===== config.mk =====
export PLATFORM = ihp-sg13g2
export DESIGN_NAME = window_gen_3x3
export DESIGN_NICKNAME = d
export VERILOG_FILES = /design/src/rtl/conv_pkg.sv /design/src/rtl/line_buffer.sv /design/src/rtl/window_gen_3x3.sv
export SDC_FILE = /design/constraint.sdc
export NUM_CORES = 1
export LEC_CHECK = 0
export ABC_AREA = 1
export BUFFER_PORTS_ARGS = -buffer_cell sg13g2_buf_4
export CORE_ASPECT_RATIO = 2
export CORE_MARGIN = 24
export CORE_UTILIZATION = 58
export CTS_CLUSTER_DIAMETER = 50
export CTS_CLUSTER_SIZE = 5
export DETAILED_ROUTE_END_ITERATION = 12
export PLACE_DENSITY = 0.85
export SETUP_SLACK_MARGIN = 0.05
export SYNTH_ARGS = -nofsm -noshare
export SYNTH_HDL_FRONTEND = slang
export SYNTH_SLANG_ARGS = --single-unit

===== constraint.sdc =====
create_clock -name clk -period 4.92 [get_ports clk]
set_input_delay 0.738 -clock clk [delete_from_list [all_inputs] [get_ports clk]]
set_output_delay 0.738 -clock clk [all_outputs]
set_load 0.05 [all_outputs]

===== src/rtl/conv_pkg.sv =====
// ============================================================================
// Module : conv_pkg
// Brief  : Shared types and constants for the 3x3 convolution front end.
// Rev    : 1.0
// ============================================================================
`default_nettype none

package conv_pkg;

    localparam int PIX_W     = 8;
    localparam int K         = 3;
    localparam int IMG_W_DEF = 4;
    localparam int IMG_H_DEF = 4;

    typedef logic [PIX_W-1:0] pix_t;
    typedef pix_t [K-1:0][K-1:0] window_t;

endpackage

`default_nettype wire


===== src/rtl/line_buffer.sv =====
// ============================================================================
// Module : line_buffer
// Brief  : One image row of storage, asynchronous read, read-before-write.
// Rev    : 1.0
// ============================================================================
`default_nettype none

module line_buffer #(
    parameter  int DEPTH = conv_pkg::IMG_W_DEF,
    parameter  int WIDTH = conv_pkg::PIX_W,
    localparam int AW    = (DEPTH > 1) ? $clog2(DEPTH) : 1
) (
    input  logic             clk,
    input  logic             rst,
    input  logic             we,
    input  logic [AW-1:0]    addr,
    input  logic [WIDTH-1:0] wdata,
    output logic [WIDTH-1:0] rdata
);

    logic [WIDTH-1:0] mem_q [DEPTH];

    // Read is combinational from the pre-edge contents, so a same-address
    // write on this edge is seen only by the next access.
    assign rdata = mem_q[addr];

    always_ff @(posedge clk or posedge rst) begin
        if (rst) begin
            for (int i = 0; i < DEPTH; i++) begin
                mem_q[i] <= '0;
            end
        end else if (we) begin
            mem_q[addr] <= wdata;
        end
    end

endmodule

`default_nettype wire


===== src/rtl/window_gen_3x3.sv =====
// ============================================================================
// Module : window_gen_3x3
// Brief  : Raster pixel stream to valid-only 3x3 neighbourhoods.
// Rev    : 1.0
// ============================================================================
`default_nettype none

module window_gen_3x3 #(
    parameter  int IMG_W = conv_pkg::IMG_W_DEF,
    parameter  int IMG_H = conv_pkg::IMG_H_DEF,
    parameter  int PIX_W = conv_pkg::PIX_W,
    localparam int CW    = $clog2(IMG_W),
    localparam int RW    = $clog2(IMG_H)
) (
    input  logic             clk,
    input  logic             rst,
    input  logic             in_valid,
    output logic             in_ready,
    input  logic             in_sof,
    input  logic [PIX_W-1:0] in_pixel,
    output logic             out_valid,
    input  logic             out_ready,
    output logic [PIX_W-1:0] pixel_00,
    output logic [PIX_W-1:0] pixel_01,
    output logic [PIX_W-1:0] pixel_02,
    output logic [PIX_W-1:0] pixel_10,
    output logic [PIX_W-1:0] pixel_11,
    output logic [PIX_W-1:0] pixel_12,
    output logic [PIX_W-1:0] pixel_20,
    output logic [PIX_W-1:0] pixel_21,
    output logic [PIX_W-1:0] pixel_22,
    output logic [RW-1:0]    out_row,
    output logic [CW-1:0]    out_col,
    output logic             out_last,
    output logic             frame_done
);

    localparam int            K      = conv_pkg::K;
    localparam logic [CW-1:0] C_LAST = CW'(IMG_W - 1);
    localparam logic [RW-1:0] R_LAST = RW'(IMG_H - 1);

    logic [CW-1:0]    col_q, col_d, cur_col;
    logic [RW-1:0]    row_q, row_d, cur_row;
    logic [PIX_W-1:0] hist_q [K][K-1];
    logic [PIX_W-1:0] hist_d [K][K-1];
    logic [PIX_W-1:0] win_q  [K][K];
    logic [PIX_W-1:0] win_d  [K][K];
    logic [PIX_W-1:0] new_col [K];
    logic [PIX_W-1:0] lb0_rd, lb1_rd;
    logic [RW-1:0]    out_row_q, out_row_d;
    logic [CW-1:0]    out_col_q, out_col_d;
    logic             out_valid_q, out_valid_d;
    logic             out_last_q, out_last_d;
    logic             frame_done_q, frame_done_d;
    logic             acc, emit;

    assign in_ready = !out_valid_q || out_ready;
    assign acc      = in_valid && in_ready;
    // A start-of-frame pixel is placed at (0,0) regardless of the counters.
    assign cur_col  = in_sof ? '0 : col_q;
    assign cur_row  = in_sof ? '0 : row_q;
    assign emit     = acc && (cur_row >= RW'(2)) && (cur_col >= CW'(2));

    assign new_col[0] = lb1_rd;
    assign new_col[1] = lb0_rd;
    assign new_col[2] = in_pixel;

    line_buffer #(.DEPTH(IMG_W), .WIDTH(PIX_W)) u_lb0 (
        .clk   (clk),
        .rst   (rst),
        .we    (acc),
        .addr  (cur_col),
        .wdata (in_pixel),
        .rdata (lb0_rd)
    );

    line_buffer #(.DEPTH(IMG_W), .WIDTH(PIX_W)) u_lb1 (
        .clk   (clk),
        .rst   (rst),
        .we    (acc),
        .addr  (cur_col),
        .wdata (lb0_rd),
        .rdata (lb1_rd)
    );

    always_comb begin
        col_d        = col_q;
        row_d        = row_q;
        hist_d       = hist_q;
        win_d        = win_q;
        out_row_d    = out_row_q;
        out_col_d    = out_col_q;
        out_last_d   = out_last_q;
        frame_done_d = 1'b0;
        out_valid_d  = out_valid_q && !out_ready;

        if (acc) begin
            // The newest column is the live input; only the older K-1 are stored.
            for (int i = 0; i < K; i++) begin
                for (int j = 0; j < K - 2; j++) begin
                    hist_d[i][j] = hist_q[i][j+1];
                end
                hist_d[i][K-2] = new_col[i];
            end
            if (cur_col == C_LAST) begin
                col_d = '0;
                row_d = (cur_row == R_LAST) ? '0 : cur_row + 1'b1;
            end else begin
                col_d = cur_col + 1'b1;
                row_d = cur_row;
            end
            frame_done_d = (cur_col == C_LAST) && (cur_row == R_LAST);
        end

        if (emit) begin
            for (int i = 0; i < K; i++) begin
                for (int j = 0; j < K - 1; j++) begin
                    win_d[i][j] = hist_q[i][j];
                end
                win_d[i][K-1] = new_col[i];
            end
            out_row_d   = cur_row;
            out_col_d   = cur_col;
            out_last_d  = frame_done_d;
            out_valid_d = 1'b1;
        end
    end

    always_ff @(posedge clk or posedge rst) begin
        if (rst) begin
            col_q        <= '0;
            row_q        <= '0;
            out_row_q    <= '0;
            out_col_q    <= '0;
            out_valid_q  <= 1'b0;
            out_last_q   <= 1'b0;
            frame_done_q <= 1'b0;
            for (int i = 0; i < K; i++) begin
                for (int j = 0; j < K - 1; j++) begin
                    hist_q[i][j] <= '0;
                end
                for (int j = 0; j < K; j++) begin
                    win_q[i][j] <= '0;
                end
            end
        end else begin
            col_q        <= col_d;
            row_q        <= row_d;
            out_row_q    <= out_row_d;
            out_col_q    <= out_col_d;
            out_valid_q  <= out_valid_d;
            out_last_q   <= out_last_d;
            frame_done_q <= frame_done_d;
            hist_q       <= hist_d;
            win_q        <= win_d;
        end
    end

    assign out_valid  = out_valid_q;
    assign out_row    = out_row_q;
    assign out_col    = out_col_q;
    assign out_last   = out_last_q;
    assign frame_done = frame_done_q;
    assign pixel_00   = win_q[0][0];
    assign pixel_01   = win_q[0][1];
    assign pixel_02   = win_q[0][2];
    assign pixel_10   = win_q[1][0];
    assign pixel_11   = win_q[1][1];
    assign pixel_12   = win_q[1][2];
    assign pixel_20   = win_q[2][0];
    assign pixel_21   = win_q[2][1];
    assign pixel_22   = win_q[2][2];

endmodule

`default_nettype wire

## Yosys cells after proc, flatten, opt, wreduce, memory -nomap -nowiden

Index checks and enable logic that the tools add are counted.

| word-level totals | value |
|---|---|
| register bits after elaboration | 195 |
| input bits | 13 |
| word-level logic and storage cells | 65 |

| operators by class | value |
|---|---|
| add/subtract/negate cells | 2 |
| $lt $le $gt $ge | 4 |
| eq/ne operators | 2 |
| mux-type cells | 17 |
| bitwise logic cells | 1 |
| reductions and logical operators | 9 |

Operators with widths:

| operator | count |
|---|---|
| bitwise mux 32 bit | 2 |
| two-way mux 8 bit | 5 |
| binary-select mux 8 bit (select 2 bit) | 2 |
| demux 8 bit (select 2 bit) | 1 |
| two-way mux 2 bit | 5 |
| logical AND 1 bit | 6 |
| adder 2 x 1 -> 2 bit (second input constant) | 2 |
| == test 2 bit (second input constant) | 2 |
| greater-or-equal comparator 2 bit (second input constant) | 2 |
| greater-or-equal comparator 3 bit (second input constant) | 1 |
| less-than comparator 3 x 1 -> 1 bit (second input constant) | 1 |
| NOT 2 -> 3 bit | 1 |
| logical NOT 1 bit | 2 |
| two-way mux 1 bit | 2 |
| logical OR 1 bit | 1 |

## Logic depth before layout (Yosys ltp)

Gate-level depths: netlist of run 1.

| logic depth | value |
|---|---|
| depth after elaboration | 7 |
| depth in mapped cells | 10 |
| depth with buffers taken out | 8 |

## Cells and area by module

A second synthesis of run 1 with hierarchy kept.

| second synthesis, totals | value |
|---|---|
| cells, all modules | 937 |
| area total of the unflattened synthesis | 15406.0 µm² |

By module, submodules not included:

| module | times used | cells an instance | area an instance (µm²) | sequential area each (µm²) |
|---|---|---|---|---|
| window_gen_3x3 | 1 | 513 | 9367.7 | 6417.5 |
| line_buffer | 2 | 212 | 3019.2 | 1567.6 |

## Worst setup path before layout of run 1

OpenSTA, ideal clock, no wires.

| timing path | value |
|---|---|
| path kind | input port to output port |
| start point | input port out_ready |
| end point | output port in_ready |
| data arrival time | 0.918 ns |
| required time | 4.182 ns |
| slack | 3.264 ns |
| stages on the path | 2 |
| path buffers | 0 |
| cells stage by stage | inv_1 > nand2_2 |

| between the ends | value |
|---|---|
| cells in the longest elaborated chain, start to end | 1 |

RTL lines:

| what | RTL line | source |
|---|---|---|
| start: declaration | window_gen_3x3.sv:22 | `input logic out_ready,` |
| logical OR 1 bit | window_gen_3x3.sv:57 | `assign in_ready = !out_valid_q \|\| out_ready;` |
| end: declaration | window_gen_3x3.sv:18 | `output logic in_ready,` |

Every way passes these cells.

## Final worst setup path of run 1

| timing path | value |
|---|---|
| start point | input port out_ready |
| end point | register hist_q[26] (netlist name) |

| between the ends | value |
|---|---|
| cells in the longest elaborated chain, start to end | 2 |

RTL lines:

| what | RTL line | source |
|---|---|---|
| logical OR 1 bit | window_gen_3x3.sv:57 |  |
| logical AND 1 bit | window_gen_3x3.sv:58 | `assign acc = in_valid && in_ready;` |
| end signal: assignment | window_gen_3x3.sv:154 | `hist_q <= hist_d;` |
| end: declaration | window_gen_3x3.sv:44 | `logic [PIX_W-1:0] hist_q [K][K-1];` |

Every way passes these cells.
A chain may end at the register's enable or synchronous reset.

==> results of run 1 <==
## path summary, 6_finish.rpt
kind,endpoint,cells past startpoint,from,slack (ns)
worst max register to register,hist_q[26],9,out_valid,3.22
worst min-delay path,hist_q[4],2,hist_q[4],0.29
worst min register to register,hist_q[4],2,hist_q[4],0.29
worst max-delay path,hist_q[26],11,out_ready,2.96
max in group asynchronous,u_lb0.mem_q[29],7,rst,2.99
min in group asynchronous,u_lb1.mem_q[17],2,rst,0.71
## cells by family after synthesis
logic type | synth area share
AO/OA/AOI/OAI | 0.0626
buffers and inverters | 0.0686
flip-flops | 0.625
multiplexers | 0.0285
XOR/XNOR | 0.000950
AND/OR/NAND/NOR | 0.214
## area by class of cell
| cell class | count | area share |
|---|---|---|
| sequential | 195 | 0.525 |
| multi-input combinational | 555 | 0.258 |
| timing repair buffer | 181 | 0.109 |
| clock buffer | 49 | 0.0827 |
| inverter | 76 | 0.0244 |
| clock inverter | 3 | 0.000898 |
## metal layers
layer   vias up  wire length (um)
Metal5        -                 0
Metal4        0              1530
Metal3      206             10900
Metal2     2898             16100
Metal1     3252                 -
## synth_stat cells
cell type    n
nand2_1    271
dfrbpq_1   195
nor2_1      76
inv_1       69
o21ai_1     67
nor2b_1     34
a21oi_1     32
mux2_1      24
nor3_1      23
buf_2       16
buf_4       16
nand2_2     14
buf_8        9
a21oi_2      4
inv_2        4
nor2_2       4
nand3_1      3
buf_1        2
inv_4        2
nand2b_1     2
inv_8        1
xnor2_1      1
## stage by stage
| step | cells | cell area (sq um) | utilization |
|---|---|---|---|
| 6_report | 1059 | 18200 | 0.699 |
| 5_1_grt | 1059 | 18200 | 0.699 |
| 4_1_cts | 1059 | 18200 | 0.699 |
| 3_5_place_dp | 1007 | 16700 | 0.640 |
| 3_3_place_gp | 1007 | 16700 | 0.640 |
| 2_1_floorplan | 869 | 15300 | - |
## worst max-delay path: cells and delay by family
kind | cells | cell delay (ns)
buffers and inverters | 7 | 1.05
and+or+nand+nor | 3 | 0.38
AOI/OAI and AO/OA | 1 | 0.05
## cells in the final DEF, fill, tap and decap left out
cell,instances
buf_16,16
nor2_1,76
nand3_1,3
o21ai_1,67
buf_8,33
nand2_1,271
buf_1,89
nand2b_1,2
dfrbpq_1,195
buf_4,92
inv_8,1
nor2_2,4
mux2_1,24
nand2_2,14
nor3_1,23
inv_4,2
inv_1,72
a21oi_1,32
a21oi_2,4
xnor2_1,1
nor2b_1,34
inv_2,4
## power by group through the flow
stage	Clock, mW	Sequential (mW)	Combinational, mW
6_report	1.44	3.17	1.45
5_1_grt	1.51	3.22	1.56
4_1_cts	1.45	3.18	1.47
3_5_place_dp	0	3.18	1.44
3_3_place_gp	0	3.17	1.41
2_1_floorplan	0	3.61	0.477
==> run metrics, run 1 <==
transition time of the tightest slew-check pin=0.389 ns; setup repair after global routing missed its margin=no; CTS H-tree depth=5; number of buffers added by the clock tree synthesis step=49; worst hold-check path type=reg -> reg; CP peak stage delay=0.21 ns; register bit total from synthesis=195; Fill cells=1115; max FFs per register=48; overall power=6.07 mW; count of buffers added by post-CTS timing repair for setup=0; final setup violation count=0; Max transition margin=0.845; signed area change from the synthesized netlist to the final layout=19.0%; number of nets in the synthesized netlist=882; Critical Path Source Type=primary input; Metal3 track utilization from global routing=0.116; average detailed-routed wire length per instance=27.0 um; run status=finished with violations; MaxCap Viol Count=0; number of tapcells=0; Synth top area share=0.625; top cells by area in the synthesized netlist=dfrbpq_1 (62%), nand2_1 (13%), o21ai_1 (4.0%); total net switching power=1.60 mW; switching power as a share of total power=0.264; final worst setup slack=2.96 ns; DIE HEIGHT=278 um; number of sinks on the clock net=195; critical path's slowest cell=buf_1; Synth Warn #=1; number of global-route vias before repair=6252; cell taking the most area after synthesis=dfrbpq_1; Worst Path Class, Setup=in -> reg; Placement Setup Slack=2.60 ns; worst endpoint required time=5.16 ns; number of max-fanout violations in the final report=1; Die Width=163 um; total standard cell area after synthesis=15300 sq um; Final Hold Vio Count=0; Top cell by count, worst path=buf_1; violated checks=max-fanout violations; die outline area=45200 sq um; library cell used as clock root buffer=buf_8; number of antenna violations at the first check in global routing=0; highest fanout seen on the critical path=8; Detailed Place HPWL=20800 um; global-route Metal2 utilization=0.244; Power per Cell Area=334 nW/um^2; final wirelength=28600 um; post-synthesis instance total=869; # DRC=0; Crit. End Element=flip-flop; Via-to-Cell Ratio=6.00; total area of multi-input combinational cells=4680 sq um; clock period minus final worst setup slack=1.96 ns; Syn Area/Cell=17.6 sq um; initial cell density of the core=0.587; sequential area share after synthesis=0.625; ratio of cells with drive above 1 in the final layout=0.161; Top Registers=hist_q: 48 flops, u_lb0.mem_q: 32 flops, u_lb1.mem_q: 32 flops; total leakage power=637 nW; Clk network pwr share=0.238; final net count=1071; # IOs=93; clock tree from TritonCTS=done; total number of placement rows=60; number of antenna repair diodes=0; Total Routing Usage GR=0.0874; Clock Pin Slew Worst Setup and Hold Paths=0.03 ns; Remaining Overflow, GRT=0; total core area=26000 sq um; routability congestion estimate from global placement=0.523; number of port buffers=92; Crit path arrival time=2.20 ns; worst-path cell chain=buf_4, inv_1, nand2_2, nand2_1, buf_1, buf_1, buf_1, buf_1, buf_1, nand2_1, o21ai_1; worst hold-check slack=0.287 ns; setup_tns=0 ns; Hold Buf Count CTS=0; layer with the highest usage=Metal2; largest reg by FF count=hist_q; Post-DRT Antenna Nets=0; total vias in the final route=6356; Max Root-Sink Buffers=3; maximum ir drop on the vdd rail=6.07 mV; largest net degree at the start of global routing=17; Resize count post-CTS=0; post-route clock period utilization=0.399; global routing Metal4 resource utilization=0.00379; wire length of the first global-routing pass=44500 um; first-iteration detailed-routing DRC count=374; total count of max-transition violations in the final report=0; insertion delay to the later sink of the worst-skew pair=0.37 ns; internal power=4.47 mW; register share of total power=0.523; area used by sequential logic in the layout=9550 sq um; distinct cell type count of the synthesized netlist=22; portion of total power attributed to combinational logic=0.239; first-pass iteration count of the detailed router=5; Worst Skew=0.0100 ns; f_max=0.510 GHz
(Power assumes the default switching activity.)
==> run 2: changes to the inputs <==
- CORE_UTILIZATION: 58 -> 52
- PLACE_DENSITY: 0.85 -> 0.81
- clock period: 4.92 -> 1.7 ns (I/O delays scaled with it)
==> run 2 against run 1 <==
Critical path depth decreased by 3. Worst setup slack worse by 2.6 ns. The flow still finishes with violations (max-fanout violations). Largest power group unchanged. Count of clock-buffer cells in the layout did not move. Clock power rose to 2.9 times the previous value.
==> run metrics, run 2 (synthesis results as in run 1) <==
run status=finished with violations; violated checks=max-fanout violations; ratio of cells with drive above 1 in the final layout=0.173; Worst Path Class, Setup=reg -> reg; Remaining Overflow, GRT=0; # DRC=0; initial cell density of the core=0.531; Power per Cell Area=946 nW/um^2; worst endpoint required time=1.93 ns; Resize count post-CTS=0; Top Registers=hist_q: 48 flops, u_lb0.mem_q: 32 flops, u_lb1.mem_q: 32 flops; Critical Path Source Type=flip-flop; total vias in the final route=6473; Hold Buf Count CTS=0; transition time of the tightest slew-check pin=0.265 ns; final worst setup slack=0.343 ns; dpl cell area=17000 sq um; Worst Skew=0.00868 ns; Final Hold Vio Count=0; post-route clock period utilization=0.798; internal power=12.9 mW; Clock Pin Slew Worst Setup and Hold Paths=0.03 ns; number of tapcells=0; switching power as a share of total power=0.261; number of sinks on the clock net=195; signed area change from the synthesized netlist to the final layout=21.0%; total leakage power=790 nW; Post-Route Utilization=0.642; library cell used as clock root buffer=buf_8; CTS H-tree depth=5; Die Width=169 um; largest net degree at the start of global routing=17; register share of total power=0.524; most common cell after layout, fill and taps aside=nand2_1; worst hold-check path type=in -> reg; final instance area=18500 sq um; number of antenna violations at the first check in global routing=0; average detailed-routed wire length per instance=26.3 um; clock tree from TritonCTS=done; # IOs=93; max FFs per register=48; maximum ir drop on the vdd rail=16.9 mV; total number of placement rows=63; Max Root-Sink Buffers=3; number of port buffers=92; total count of max-transition violations in the final report=0; number of buffers added by the clock tree synthesis step=49; f_max=0.737 GHz; final wirelength=28500 um; number of max-fanout violations in the final report=1; Clk network pwr share=0.238; Post-DRT Antenna Nets=0; Detailed Place HPWL=21000 um; MaxCap Viol Count=0; clock period minus final worst setup slack=1.36 ns; Crit path arrival time=1.59 ns; Total Routing Usage GR=0.0794; Placement Setup Slack=0.224 ns; setup repair after global routing missed its margin=no; first-iteration detailed-routing DRC count=405; Via-to-Cell Ratio=5.96; first-pass iteration count of the detailed router=5; portion of total power attributed to combinational logic=0.239; insertion delay to the later sink of the worst-skew pair=0.37 ns; routability congestion estimate from global placement=0.517; total net switching power=4.56 mW; highest fanout seen on the critical path=8; die outline area=49200 sq um; number of antenna repair diodes=0; setup_tns=0 ns; largest reg by FF count=hist_q; wire length of the first global-routing pass=44500 um; total core area=28800 sq um; commonest cells after routing, fill and taps aside=nand2_1 (271), dfrbpq_1 (195), buf_1 (99); count of buffers added by post-CTS timing repair for setup=0; number of global-route vias before repair=6296; Crit. End Element=flip-flop; final setup violation count=0; Max transition margin=0.894; DIE HEIGHT=290 um; final net count=1098; Fill cells=1355
-- run 2: cell count changes in the layout (fill, tap and decap cells not counted) --
cell   delta
buf_1    +10
buf_4     +5
buf_2     +8
inv_1     -1
inv_4     +1
buf_8     +4
-- run 2: layout make-up --
class | instances | area, sq um | area share
multi-input cells | 555 | 4680 | 0.253
clock buffers | 49 | 1500 | 0.0813
repair buffers | 208 | 2290 | 0.124
clock inverters | 3 | 16.3 | 0.000883
flip-flops and latches | 195 | 9550 | 0.516
inverters | 76 | 450 | 0.0243
-- run 2: power groups by stage --
stage	Sequential, mW	Combinational [mW]	Clock (mW)
after floorplan	10.4	1.38	0
after global placement	9.16	4.09	0
after detailed placement	9.20	4.17	0
after CTS	9.18	4.24	4.19
after global routing	9.30	4.51	4.38
final	9.17	4.18	4.16
-- run 2: stage by stage --
step	hold slack [ns]	std cells	power, mW
after floorplan	0.265	869	11.8
after global placement	0.275	1032	13.3
after detailed placement	0.279	1034	13.4
after CTS	0.0202	1086	17.6
after global routing	0.0128	1086	18.2
final	0.0495	1086	17.5
-- run 2: per-layer routing --
layer,track usage,wire length (um),vias to the layer above
Metal2,0.222,16000,2947
Metal1,-,-,3315
Metal3,0.106,11100,211
Metal5,0,0,-
Metal4,0.00261,1450,0
-- run 2: final timing paths --
check / from / end / slack [ns] / cells after the start
max: out_valid / hist_q[40] / 0.34 / 8
min: in_pixel[1] / u_lb0.mem_q[1] / 0.05 / 3
max reg2reg: out_valid / hist_q[40] / 0.34 / 8
min reg2reg: out_col[1] / out_col[1] / 0.29 / 1
max in group asynchronous: rst / pixel_01[6] / 0.99 / 5
min in group asynchronous: rst / u_lb1.mem_q[9] / 0.19 / 3
-- run 2: worst max-delay path: stages (launching register included) --
cell      delay [ns]
dfrbpq_1        0.19
nand2_2         0.07
nand2_1         0.09
buf_2           0.14
buf_1           0.18
buf_1           0.17
buf_1           0.19
nand2_1         0.11
o21ai_1         0.06
==> run 3: changes to the inputs <==
- ABC_AREA: 1 -> 0
- CORE_UTILIZATION: 52 -> 57
- PLACE_DENSITY: 0.81 -> 0.84
- clock period: 1.7 -> 1.4 ns (I/O delays scaled with it)
==> run 3 against run 2 <==
The flow still finishes with violations (max-fanout violations). Combinational power decreased by 53%. Sequential share of layout area up 2.1 points. Fmax rose by 4.9%. Via count down 13%. Final area down 3.9%. Worst setup slack worse by 0.24 ns. Clock skew is 0.0030 ns lower. Sequential cell count unchanged. Die area is 9.1% lower. Count of clock-buffer cells in the layout stayed put. Total power decreased by 5.0%. Critical endpoint is now out_last. Largest power group unchanged. Highest routed layer unchanged.
==> run metrics, run 3 <==
Power per Cell Area=936 nW/um^2; register share of total power=0.580; highest fanout seen on the critical path=7; average detailed-routed wire length per instance=32.7 um; cell taking the most area after synthesis=dfrbpq_1; Worst Path Class, Setup=reg -> reg; simple-gate share of the synthesized area=0.0647; total count of max-transition violations in the final report=0; Placement Setup Slack=0.0501 ns; register bit total from synthesis=195; DIE HEIGHT=276 um; most common cell in the netlist=dfrbpq_1; Critical Path Source Type=flip-flop; total net switching power=3.19 mW; maximum ir drop on the vdd rail=10.3 mV; ratio of cells with drive above 1 in the final layout=0.209; wire length of the first global-routing pass=42300 um; MaxCap Viol Count=0; dominant combinational cell family by area after synthesis=multiplexers; total core area=25400 sq um; final setup violation count=0; number of port buffers=92; Synth top area share=0.645; Total Routing Usage GR=0.0831; first-pass iteration count of the detailed router=5; Synth Warn #=1; transition time of the tightest slew-check pin=0.338 ns; setup repair after global routing missed its margin=no; commonest cells after routing, fill and taps aside=dfrbpq_1 (195), mux2_1 (116), buf_4 (97); Remaining Overflow, GRT=0; most common cell after layout, fill and taps aside=dfrbpq_1; number of antenna repair diodes=0; share of the synthesized area in compound gates (AO/OA/AOI/OAI)=0.0869; top cells by area in the synthesized netlist=dfrbpq_1 (65%), mux2_1 (14%), o21ai_1 (3.9%); total number of placement rows=59; run status=finished with violations; distinct cell type count of the synthesized netlist=27; Worst Path Buf+Inv=2; post-route clock period utilization=0.924; portion of total power attributed to combinational logic=0.118; insertion delay to the later sink of the worst-skew pair=0.37 ns; Max Root-Sink Buffers=3; number of buffers added by the clock tree synthesis step=49; Detailed Place HPWL=20500 um; largest reg by FF count=hist_q; Fill cells=1052; total vias in the final route=5642; worst hold-check path type=in -> reg; Hold Buf Count CTS=0; switching power as a share of total power=0.192; Final Hold Vio Count=0; clock period minus final worst setup slack=1.29 ns; Clk network pwr share=0.302; Crit. End Element=flip-flop; Via-to-Cell Ratio=6.81; fraction of synthesized area in multiplexers=0.142; setup_tns=0 ns; Post-Route Utilization=0.700; Syn Area/Cell=23.5 sq um; routability congestion estimate from global placement=0.513; first-iteration detailed-routing DRC count=439; final net count=841; library cell used as clock root buffer=buf_8; number of nets in the synthesized netlist=642; CP peak stage delay=0.25 ns; number of antenna violations at the first check in global routing=0; Post-DRT Antenna Nets=0; family with the most delay on the worst path=simple AND/OR/NAND/NOR gates; f_max=0.773 GHz; final wirelength=27100 um; post-synthesis instance total=629; Crit path arrival time=1.54 ns; Max transition margin=0.865; worst endpoint required time=1.65 ns; Top cell by count, worst path=and3_1; number of sinks on the clock net=195; # DRC=0; die outline area=44700 sq um; Clock Pin Slew Worst Setup and Hold Paths=0.03 ns; signed area change from the synthesized netlist to the final layout=20.0%; clock tree from TritonCTS=done; total leakage power=634 nW; Worst Skew=0.00564 ns; max FFs per register=48; leading cell types by count after synthesis=dfrbpq_1 (195), mux2_1 (116), nand2_1 (63), o21ai_1 (63), a22oi_1 (45); final worst setup slack=0.106 ns; CTS H-tree depth=5; worst hold-check slack=0.0619 ns; violated checks=max-fanout violations; critical path's slowest cell=dfrbpq_1; sequential area share after synthesis=0.645; Main synth FF type=dfrbpq_1; internal power=13.4 mW; total standard cell area after synthesis=14800 sq um; xor and xnor fraction of the mapped netlist area=0; Die Width=162 um; # IOs=93; number of max-fanout violations in the final report=1; largest net degree at the start of global routing=17; number of global-route vias before repair=5764; number of tapcells=0; Top Registers=hist_q: 48 flops, u_lb0.mem_q: 32 flops, u_lb1.mem_q: 32 flops; initial cell density of the core=0.584; worst-path cell chain=nor2b_1, buf_2, buf_1, and3_1, and3_1, a21o_1
-- run 3: cell count changes in the layout (fill, tap and decap cells not counted), sizes merged, moves of 5 or more --
| cell | previous run | this run |
|---|---|---|
| nand2 | 285 | 64 |
| mux2 | 24 | 116 |
| nor2 | 80 | 14 |
| inv | 79 | 28 |
| a22oi | 0 | 45 |
| nor2b | 34 | 9 |
| nor3 | 23 | 0 |
| a21oi | 36 | 14 |
| buf | 257 | 246 |
| a221oi | 0 | 6 |
| and2 | 0 | 6 |
| or2 | 0 | 5 |
-- run 3: metrics by stage --
stage                     instance area [sq um]  power (mW)  cells
final                                     17800        16.6    829
after global routing                      17800        17.1    829
after CTS                                 17800        16.7    828
after detailed placement                  16200        11.6    776
after global placement                    16200        11.5    776
after floorplan                           14800        11.0    629
-- run 3: cell families (layout without fill, tap and decap cells) --
| group | after synthesis | count (layout) |
|---|---|---|
| flops | 195 | 195 |
| compound gates | 129 | 129 |
| mux | 116 | 116 |
| simple gates | 115 | 115 |
| buf+inv | 74 | 274 |
-- run 3: layer usage --
metal,vias up,routed length [um],track usage
Metal1,2764,-,-
Metal2,2666,15400,0.232
Metal3,212,10400,0.112
Metal4,0,1310,0.00160
Metal5,-,0,0
-- run 3: cell type report --
cell class	instances	area (sq um)	area share
clock buffers	49	1500	0.0846
clock inverters	3	16.3	0.000919
multi-input cells	360	4360	0.245
repair buffers	197	2200	0.124
flip-flops and latches	195	9550	0.538
inverters	25	142	0.00796
-- run 3: power groups by stage --
stage | Sequential (mW) | Combinational (mW) | Clock (mW)
after floorplan | 9.72 | 1.27 | 0
after global placement | 9.62 | 1.84 | 0
after detailed placement | 9.69 | 1.91 | 0
after CTS | 9.64 | 1.95 | 5.06
after global routing | 9.73 | 2.12 | 5.29
final | 9.64 | 1.96 | 5.03
-- run 3: worst paths after layout --
path	slack [ns]	cells after the start	startpoint	end
min in group asynchronous	0.09	2	rst	u_lb1.mem_q[26]
worst max register to register	0.11	6	col_q[1]	out_last
worst max-delay path	0.11	6	col_q[1]	out_last
max in group asynchronous	0.78	5	rst	pixel_21[7]
worst min-delay path	0.06	2	in_pixel[2]	u_lb0.mem_q[26]
worst min register to register	0.28	2	u_lb1.mem_q[14]	u_lb1.mem_q[14]
-- run 3: repair_timing --
item | in CTS | in global routing
gates resized for setup | 0 | 3
setup endpoints to repair | 0 | 53
setup buffers | 0 | 1
hold endpoints to repair | 0 | 0
